### config.mk
export PLATFORM = asap7
export DESIGN_NAME = mem_cycle_sequencer
export DESIGN_NICKNAME = d
export VERILOG_FILES = /design/src/rtl/mem_cycle_sequencer.sv
export SDC_FILE = /design/constraint.sdc
export NUM_CORES = 1
export LEC_CHECK = 0
export BUFFER_PORTS_ARGS = -buffer_cell BUFx2_ASAP7_75t_R
export CAP_MARGIN = 20
export CORE_UTILIZATION = 43
export CORNER = WC
export CTS_CLUSTER_SIZE = 25
export DETAILED_ROUTE_END_ITERATION = 6
export GPL_ROUTABILITY_DRIVEN = 0
export GPL_TIMING_DRIVEN = 0
export PLACE_DENSITY = 0.76
export SLEW_MARGIN = 20
export SYNTH_ARGS = -nofsm -noshare
export SYNTH_HDL_FRONTEND = slang
export SYNTH_SLANG_ARGS = --single-unit
export TNS_END_PERCENT = 5
### constraint.sdc
# times in ps, capacitances in fF
create_clock -name clk -period 430 [get_ports clk]
set_clock_uncertainty 20 [all_clocks]
set_input_delay 43 -clock clk [delete_from_list [all_inputs] [get_ports clk]]
set_output_delay 43 -clock clk [all_outputs]
set_load 1 [all_outputs]
### src/rtl/mem_cycle_sequencer.sv
// Multi-cycle FETCH/EXEC/MEM/WB sequencer sharing one single-port memory.
// Optional access timeout enabled by defining MEM_TIMEOUT_EN.
module mem_cycle_sequencer #(
  parameter int AW      = 32,
  parameter int DW      = 32,
  parameter int TIMEOUT = 255
) (
  input  logic          clk,
  input  logic          reset,
  input  logic [AW-1:0] pc,
  input  logic [AW-1:0] alu_out,
  input  logic [DW-1:0] store_data,
  input  logic          is_load,
  input  logic          is_store,
  input  logic          reg_wr_dec,
  input  logic          mem_ack,
  input  logic [DW-1:0] mem_rdata,
  output logic          mem_req,
  output logic          mem_we,
  output logic [AW-1:0] mem_addr,
  output logic [DW-1:0] mem_wdata,
  output logic [DW-1:0] instr,
  output logic [DW-1:0] read_data,
  output logic          pc_we,
  output logic          reg_we,
  output logic [2:0]    state_o,
  output logic          bus_err
);

  typedef enum logic [2:0] {
    FETCH = 3'd0,
    EXEC  = 3'd1,
    MEM   = 3'd2,
    WB    = 3'd3,
    ERR   = 3'd4
  } state_t;

  state_t        state, state_n;
  logic [DW-1:0] instr_q, rdata_q;
  logic          access, in_mem, expire;
  logic          pc_we_c, reg_we_c;

  assign access = (state == FETCH) || (state == MEM);
  assign in_mem = (state == MEM);

`ifdef MEM_TIMEOUT_EN
  localparam logic [7:0] LIMIT = 8'(TIMEOUT);

  logic [7:0] cnt, cnt_n;

  assign expire = access && !mem_ack && (cnt == LIMIT);

  // Counter restarts on every state change and on every ack.
  always_comb begin
    cnt_n = cnt + 8'd1;
    if (!access || mem_ack || (state_n != state))
      cnt_n = 8'd0;
  end

  always_ff @(posedge clk) begin
    if (reset) cnt <= 8'd0;
    else       cnt <= cnt_n;
  end

  assign bus_err = !reset && (state == ERR);
`else
  assign expire  = 1'b0;
  assign bus_err = 1'b0;
`endif

  always_comb begin
    state_n  = state;
    pc_we_c  = 1'b0;
    reg_we_c = 1'b0;
    unique case (state)
      FETCH: begin
        if (expire)       state_n = ERR;
        else if (mem_ack) state_n = EXEC;
      end
      EXEC: begin
        if (is_load || is_store) begin
          state_n = MEM;
        end else begin
          pc_we_c  = 1'b1;
          reg_we_c = reg_wr_dec;
          state_n  = FETCH;
        end
      end
      MEM: begin
        if (expire)       state_n = ERR;
        else if (mem_ack) state_n = WB;
      end
      WB: begin
        pc_we_c  = 1'b1;
        reg_we_c = reg_wr_dec && is_load;
        state_n  = FETCH;
      end
      ERR:     state_n = ERR;
      default: state_n = FETCH;
    endcase
  end

  always_ff @(posedge clk) begin
    if (reset) begin
      state   <= FETCH;
      instr_q <= '0;
      rdata_q <= '0;
    end else begin
      state <= state_n;
      if ((state == FETCH) && mem_ack)
        instr_q <= mem_rdata;
      if (in_mem && mem_ack && is_load)
        rdata_q <= mem_rdata;
    end
  end

  // Every output is forced low while reset is held.
  assign mem_req   = !reset && access;
  assign mem_we    = !reset && in_mem && is_store && !is_load;
  assign mem_addr  = reset ? '0 : (in_mem ? alu_out : pc);
  assign mem_wdata = (!reset && in_mem) ? store_data : '0;
  assign instr     = reset ? '0 : instr_q;
  assign read_data = reset ? '0 : rdata_q;
  assign pc_we     = !reset && pc_we_c;
  assign reg_we    = !reset && reg_we_c;
  assign state_o   = reset ? 3'd0 : state;

endmodule

-- After elaboration in Yosys (flattened, before gate mapping)
Index checks and enable logic that the tools add are counted.
- register bits: 67
- bits of input ports: 134
- output and inout port bits: 136
- word-level logic and storage cells: 39
- equality and inequality tests: 6
- multiplexer cells: 14
- reduce and logical (&&, ||, !) cells: 16
- operators with widths (cell ; count):
    $mux W32 ; 5
    $pmux W3 S4 ; 1
    $logic_and A1 B1 Y1 ; 10
    $mux W3 ; 3
    $eq A3 B2 Y1 const B ; 2
    $ne A2 B2 Y1 const B ; 2
    $pmux W1 S2 ; 2
    $eq A3 B1 Y1 const B ; 1
    $eq A3 B3 Y1 const B ; 1
    $logic_not A3 Y1 ; 1
    $logic_not A1 Y1 ; 2
    $logic_or A1 B1 Y1 ; 2
    $mux W1 ; 2
    $mux W2 ; 1
    $reduce_and A2 Y1 ; 1

-- Longest topological paths before layout
Gate-level depths: netlist (run 1).
- depth after elaboration: 4
- gate-level depth with buffers: 7
- depth with buffers taken out: 3

-- Worst setup path after synthesis (run 1)
No wires, ideal clock.
- kind: register -> output
- from: register state[1]
- to: output port mem_wdata[10]
- data arrival time: 309.5 ps
- data required time: 367.0 ps
- path slack: 57.5 ps
- cell stages (with the launch flop): 5
- buffers on the path: 1
- path through: DFFHQNx1 INVx1 AND3x1 BUFx2 AND2x2
- longest elaborated chain between the ends: 3
- ends and longest elaborated chain (what ; RTL line ; text):
    from (decl) ; 38 ; state_t state, state_n;
    from (signal assigned) ; 109 ; state <= state_n;
    $eq A3 B2 Y1 ; 44 ; assign in_mem = (state == MEM);
    $logic_and A1 B1 Y1 ; 121 ; assign mem_wdata = (!reset && in_mem) ? store_data : '0;
    $mux W32 ; 121 ;
    to (decl) ; 21 ; output logic [DW-1:0] mem_wdata,
No other way between the ends.

-- Worst setup path after layout (run 1)
- from: register state[2]
- to: output port mem_wdata[12]
Same word-level chain as after synthesis.

==> metrics.yaml, run 1 <==
use_m3_pct: 20.3
synth_top_area_cell: "DFFHQNx1"
synth_top_area_share_pct: 29.2
clkLatencyLatePin_ps: 91
min_period_ps: 464
power_leakage_nw: 1560
h-tree-depth: 3
worstHoldEndpoint: "rdata_q[20]$_SDFFE_PP0P_"
first_global_vias: 6219
drv_slew: 0
overflow: 0
hp-start: "mem_rdata[20]"
nNetsFinal: 1058
num_vias: 6231
multi_input_comb_area_um2: 33.8
die_area_um2: 209
ir_worst_vdd_v: 0.00158
yosysSeqAreaShare_pct: 29.2
fp.dieW_um: 14.5
postLayoutCellArea_um2: 96.9
io_buffers: 267
cts_made_buffers: 9
fillers: 894
rr_startpoint: "state[0]$_SDFFE_PP0P_"
m4_usage_pct: 5.77
power.switching_w: 0.000106
crit_required_ps: 367
ys_warn_count: 1
worst-r2r-setup-slack_ps: -1
worst_pin_slew_ps: 93.3
cts.sinks: 67
cts_tree: "built"
period_share_pct: 108
wl_per_cell_um: 1.83
die_h_um: 14.5
hp-class: "input pin to register"
drive_gt1_share_pct: 63.7
fin_setup_tns_ps: -1768
rows: 45
maxCapViolations: 0
synth-seq-cells: 67
netlist_area_um2: 66.8
placed_area_um2: 88.9
coreArea_um2: 151
p_seq_share_pct: 39.9
crit_type: "register to output pin"
rr_worst_depth: 10
wl_um: 1870
routed_via_density: 6.11
cts_buffer_depth: 2
drc: 0
power_w: 0.000399
synthCells: 596
cellPowerDensity_nw_per_um2: 4120
cp.arrival_ps: 401
synthTopCellsByArea: "DFFHQNx1, OA21x2, BUFx6f"
whs_path_depth: 5
areaGrowthSynthToFinish_pct: 44.9
post-route-util_pct: 64.2
hold_violations: 0
fmax_mhz: 2160
startpoint_type: "register"
grt_use_m2_pct: 22.2
grt_start_max_net_pins: 13
drt-initial-drc-count: 90
regArea_um2: 19.6
cts_root_buf: "BUFx4"
grt_first_pass_wirelength_um: 2930
synth.distinct_cells: 17
finalSetupViolations: 68
clkPwrFrac_pct: 29.6
initial_core_util_pct: 44.3
whs_ps: 12.0
detail-route-antenna-nets: 0
reg2reg_to: "instr_q[5]$_SDFFE_PP0P_"
syn_avg_cell_area_um2: 0.112
internal_power_w: 0.000292
crit_fanout: 10
violations: "negative setup slack"
worstSetupEndpointType: "output pin"
ios: 270
clk_pin_slew_ps: 35
diodes: 0
outcome: "finished, violations left"
rsz0062_at_grt: "true"
first_pass_iters: 3
pwr-share-comb_pct: 30.5
grt-busiest-layer: "M2"
power_switching_share_pct: 26.5
worst_slack_ps: -34.0
synth_fp_nets: 730
track_usage_pct: 10.8
slew_headroom_pct: 70.8
dp_hpwl_um: 1460
-- flip-flops by register name (all words and copies together), names as in the netlist --
| signal | flops |
|---|---|
| state | 3 |
| rdata_q | 32 |
| instr_q | 32 |
-- synthesized netlist by cell type --
master,number
OR2x2,32
AND4x1,2
AND3x1,37
BUFx2,51
OA211x2,34
DFFHQNx1,67
NAND2x1,34
INVx1,99
OAI21x1,33
AND2x2,35
NOR2x1,36
OA21x2,64
BUFx3,6
TIELOx1,1
OR5x1,32
BUFx12f,3
BUFx6f,30
-- worst max path at each step --
stage                                startpoint             to  cells past startpoint
after global placement    state[1]$_SDFFE_PP0P_  mem_wdata[12]                      5
after CTS                 state[1]$_SDFFE_PP0P_    mem_addr[5]                      5
after floorplan           state[1]$_SDFFE_PP0P_  mem_wdata[10]                      4
after global routing      state[2]$_SDFFE_PP0P_  mem_wdata[12]                      6
final                     state[2]$_SDFFE_PP0P_  mem_wdata[12]                      6
after detailed placement  state[1]$_SDFFE_PP0P_  mem_wdata[12]                      5
-- cells in the final DEF, fill, tap and decap left out, drive strengths merged --
cell,instances
OA21,64
AND4,2
OR5,32
DFFHQN,67
AND3,37
OR2,32
OA211,34
TIELO,1
BUF,421
OAI21,33
NOR2,36
INV,101
NAND2,34
AND2,35
-- critical path, cell delays in order (launching register included) --
cell,delay (ps)
DFFHQNx1,87
BUFx3,38
AND2x4,38
AND3x4,47
BUFx6f,34
AND2x2,33
BUFx2,30
-- power by group through the flow --
stage	combinational, W	sequential, W	clock (W)
3_3_place_gp	0.000110	0.000165	0
4_1_cts	0.000121	0.000159	0.000119
5_1_grt	0.000128	0.000160	0.000123
3_5_place_dp	0.000110	0.000165	0
6_report	0.000122	0.000159	0.000118
2_1_floorplan	0.0000746	0.000164	0
-- layout make-up --
| class | count | area share, % |
|---|---|---|
| Sequential cell | 67 | 20.2 |
| Multi-Input combinational cell | 339 | 34.9 |
| Timing Repair Buffer | 319 | 25.0 |
| Clock inverter | 2 | 0.151 |
| Inverter | 99 | 4.50 |
| Buffer | 88 | 10.6 |
| Tap cell | 90 | 2.71 |
| Clock buffer | 14 | 1.93 |
| Tie cell | 1 | 0.0452 |
-- timing repair --
item | CTS | global route
hold buffers | 35 | 0
endpoints found under the setup margin | 68 | 98
cloned | 0 | 1
setup buffers | 13 | 3
resized for setup | 99 | 7
pin swaps | 9 | 2
endpoints found under the hold margin | 34 | 0
-- routing by layer --
metal  wire length [um]  share of wire, %
M5                  141               7.6
M4                  233                12
M7                    0                 0
M6                    0                 0
M3                  835                45
M2                  655                35
-- metrics by stage --
step                      setup WS (ps)  cells
after floorplan                    57.5    596
after global placement            -26.4    953
after detailed placement          -26.9    953
after CTS                         -31.0   1015
after global routing              -47.7   1019
final                             -34.0   1019
-- kinds of logic (layout without fill, tap and decap cells) --
logic type / after synthesis / count (layout) / share of synthesized area, %
and+or+nand+nor: 208 / 208 / 28.7
buffers and inverters: 189 / 522 / 20.6
AOI/OAI and AO/OA: 131 / 131 / 21.5
DFF: 67 / 67 / 29.2
other: 1 / 1 / 0.0655
(Power assumes the default switching activity.)
==> run 2: changes to the inputs <==
- CORE_UTILIZATION: 43 -> 45
- PLACE_DENSITY: 0.76 -> 0.79
==> metrics.yaml, run 2 (synthesized netlist as in run 1, its figures left out) <==
overflow: 0
drc: 0
worstHoldEndpoint: "state[2]$_SDFFE_PP0P_"
coreArea_um2: 144
ir_worst_vdd_v: 0.00151
post-route-util_pct: 67.4
whs_path_depth: 4
routed_via_density: 6.20
rr_startpoint: "state[2]$_SDFFE_PP0P_"
drt-initial-drc-count: 114
rsz0062_at_grt: "true"
reg.largest.list: "instr_q: 32 flops, rdata_q: 32 flops, state: 3 flops"
power_w: 0.000395
drv_slew: 0
cts_tree: "built"
die_h_um: 14.2
detail-route-antenna-nets: 0
critPathBufInv: 3
reg2reg_to: "instr_q[27]$_SDFFE_PP0P_"
fp.dieW_um: 14.2
areaGrowthSynthToFinish_pct: 45.5
cp.arrival_ps: 398
wl_per_cell_um: 1.91
cts.sinks: 67
crit_fanout: 6
layout_common_cells: "BUFx2, INVx1, DFFHQNx1"
wl_um: 1940
cts_root_buf: "BUFx4"
worstSetupEndpointType: "output pin"
period_share_pct: 107
num_vias: 6301
cts_buffer_depth: 2
clkLatencyLatePin_ps: 89
path_common_cell: "BUFx6f"
die_area_um2: 201
crit_type: "register to output pin"
finalSetupViolations: 64
violations: "negative setup slack"
path_delay_family: "simple AND/OR/NAND/NOR gates"
slew_headroom_pct: 71.2
power_leakage_nw: 1590
cp_slowest_cell: "DFFHQNx1"
min_period_ps: 461
io_buffers: 267
startpoint_type: "register"
hold_violations: 0
track_usage_pct: 11.5
stdcell_count: 1016
cts_made_buffers: 9
placed_cells: 951
dp_hpwl_um: 1470
clk_pin_slew_ps: 32
grt_first_pass_wirelength_um: 2910
grt_start_max_net_pins: 13
nNetsFinal: 1058
path_cells: "BUFx6f, AND2x4, AND3x4, BUFx6f, AND2x2, BUFx3"
drive_gt1_share_pct: 63.7
cellPowerDensity_nw_per_um2: 4060
rr_worst_depth: 6
rows: 44
worst_slack_ps: -31.3
diodes: 0
h-tree-depth: 3
hp-class: "input pin to register"
worst_pin_slew_ps: 92.3
ios: 270
max_stage_delay_ps: 85
layout_commonest_cell: "BUFx2"
crit_required_ps: 367
first_pass_iters: 4
maxCapViolations: 0
fmax_mhz: 2170
hp-start: "reset"
initial_core_util_pct: 46.3
worst-r2r-setup-slack_ps: 21
outcome: "finished, violations left"
first_global_vias: 6044
run 2: cell types whose count changed in the layout (fill, tap and decap cells not counted), sizes merged:
| cell | delta |
|---|---|
| INV | -2 |
| AND2 | +1 |
| AND3 | +1 |
| BUF | -1 |
run 2: routing by layer:
metal / vias up / track usage, % / wire (um)
M1: 2560 / - / -
M2: 3098 / 23.6 / 664
M3: 464 / 21.1 / 856
M4: 179 / 6.48 / 263
M5: 0 / 5.61 / 153
M6: 0 / 0 / 0
M7: - / 0 / 0
run 2: power breakdown:
group          internal, W  switching, W  leakage (nW)  total, W
Clock            0.0000638     0.0000494          33.7  0.000113
Sequential        0.000154    0.00000468           179  0.000159
Combinational    0.0000718     0.0000488          1380  0.000122
run 2: layout make-up:
type                            count  area (um2)
Buffer                             88        10.4
Clock buffer                       15        1.90
Fill cell                         830        47.1
Inverter                           99        4.37
Multi-Input combinational cell    341        34.2
Sequential cell                    67        19.6
Tap cell                           88        2.57
Tie cell                            1      0.0437
Timing Repair Buffer              317        24.2
run 2: stage by stage:
step           area, um2  worst slack [ps]  hold WS, ps  setup TNS [ps]
2_1_floorplan       66.8              57.5         26.9               0
3_3_place_gp        88.9             -30.6         62.5            -798
3_5_place_dp        88.9             -32.6         63.8            -798
4_1_cts             96.1             -30.4         13.8           -1738
5_1_grt             97.2             -42.9         11.6           -2424
6_report            97.2             -31.3         16.5           -1601
run 2: how the worst max path moves through the flow:
stage | from | end | slack [ps] | cells past startpoint
finish | state[0]$_SDFFE_PP0P_ | mem_wdata[25] | -31 | 6
global route | state[0]$_SDFFE_PP0P_ | mem_wdata[21] | -43 | 6
CTS | state[2]$_SDFFE_PP0P_ | mem_wdata[27] | -30 | 5
detailed placement | state[1]$_SDFFE_PP0P_ | mem_wdata[29] | -33 | 5
global placement | state[1]$_SDFFE_PP0P_ | mem_wdata[29] | -31 | 5
floorplan | state[1]$_SDFFE_PP0P_ | mem_wdata[10] | 57 | 4
run 2: what timing repair did:
action / in CTS / in global routing
gates resized for setup: 83 / 25
pin swaps: 3 / 3
gates cloned: 5 / 1
hold buffers: 35 / 0
setup buffers: 10 / 1
endpoints found under the hold margin: 34 / 0
endpoints found under the setup margin: 68 / 85
run 2: worst reg2reg max path, delay by kind of cell (launching register included):
kind | cells | stage delay, ps
buf+inv | 4 | 166
simple gates | 1 | 50
compound gates | 1 | 50
flops | 1 | 107
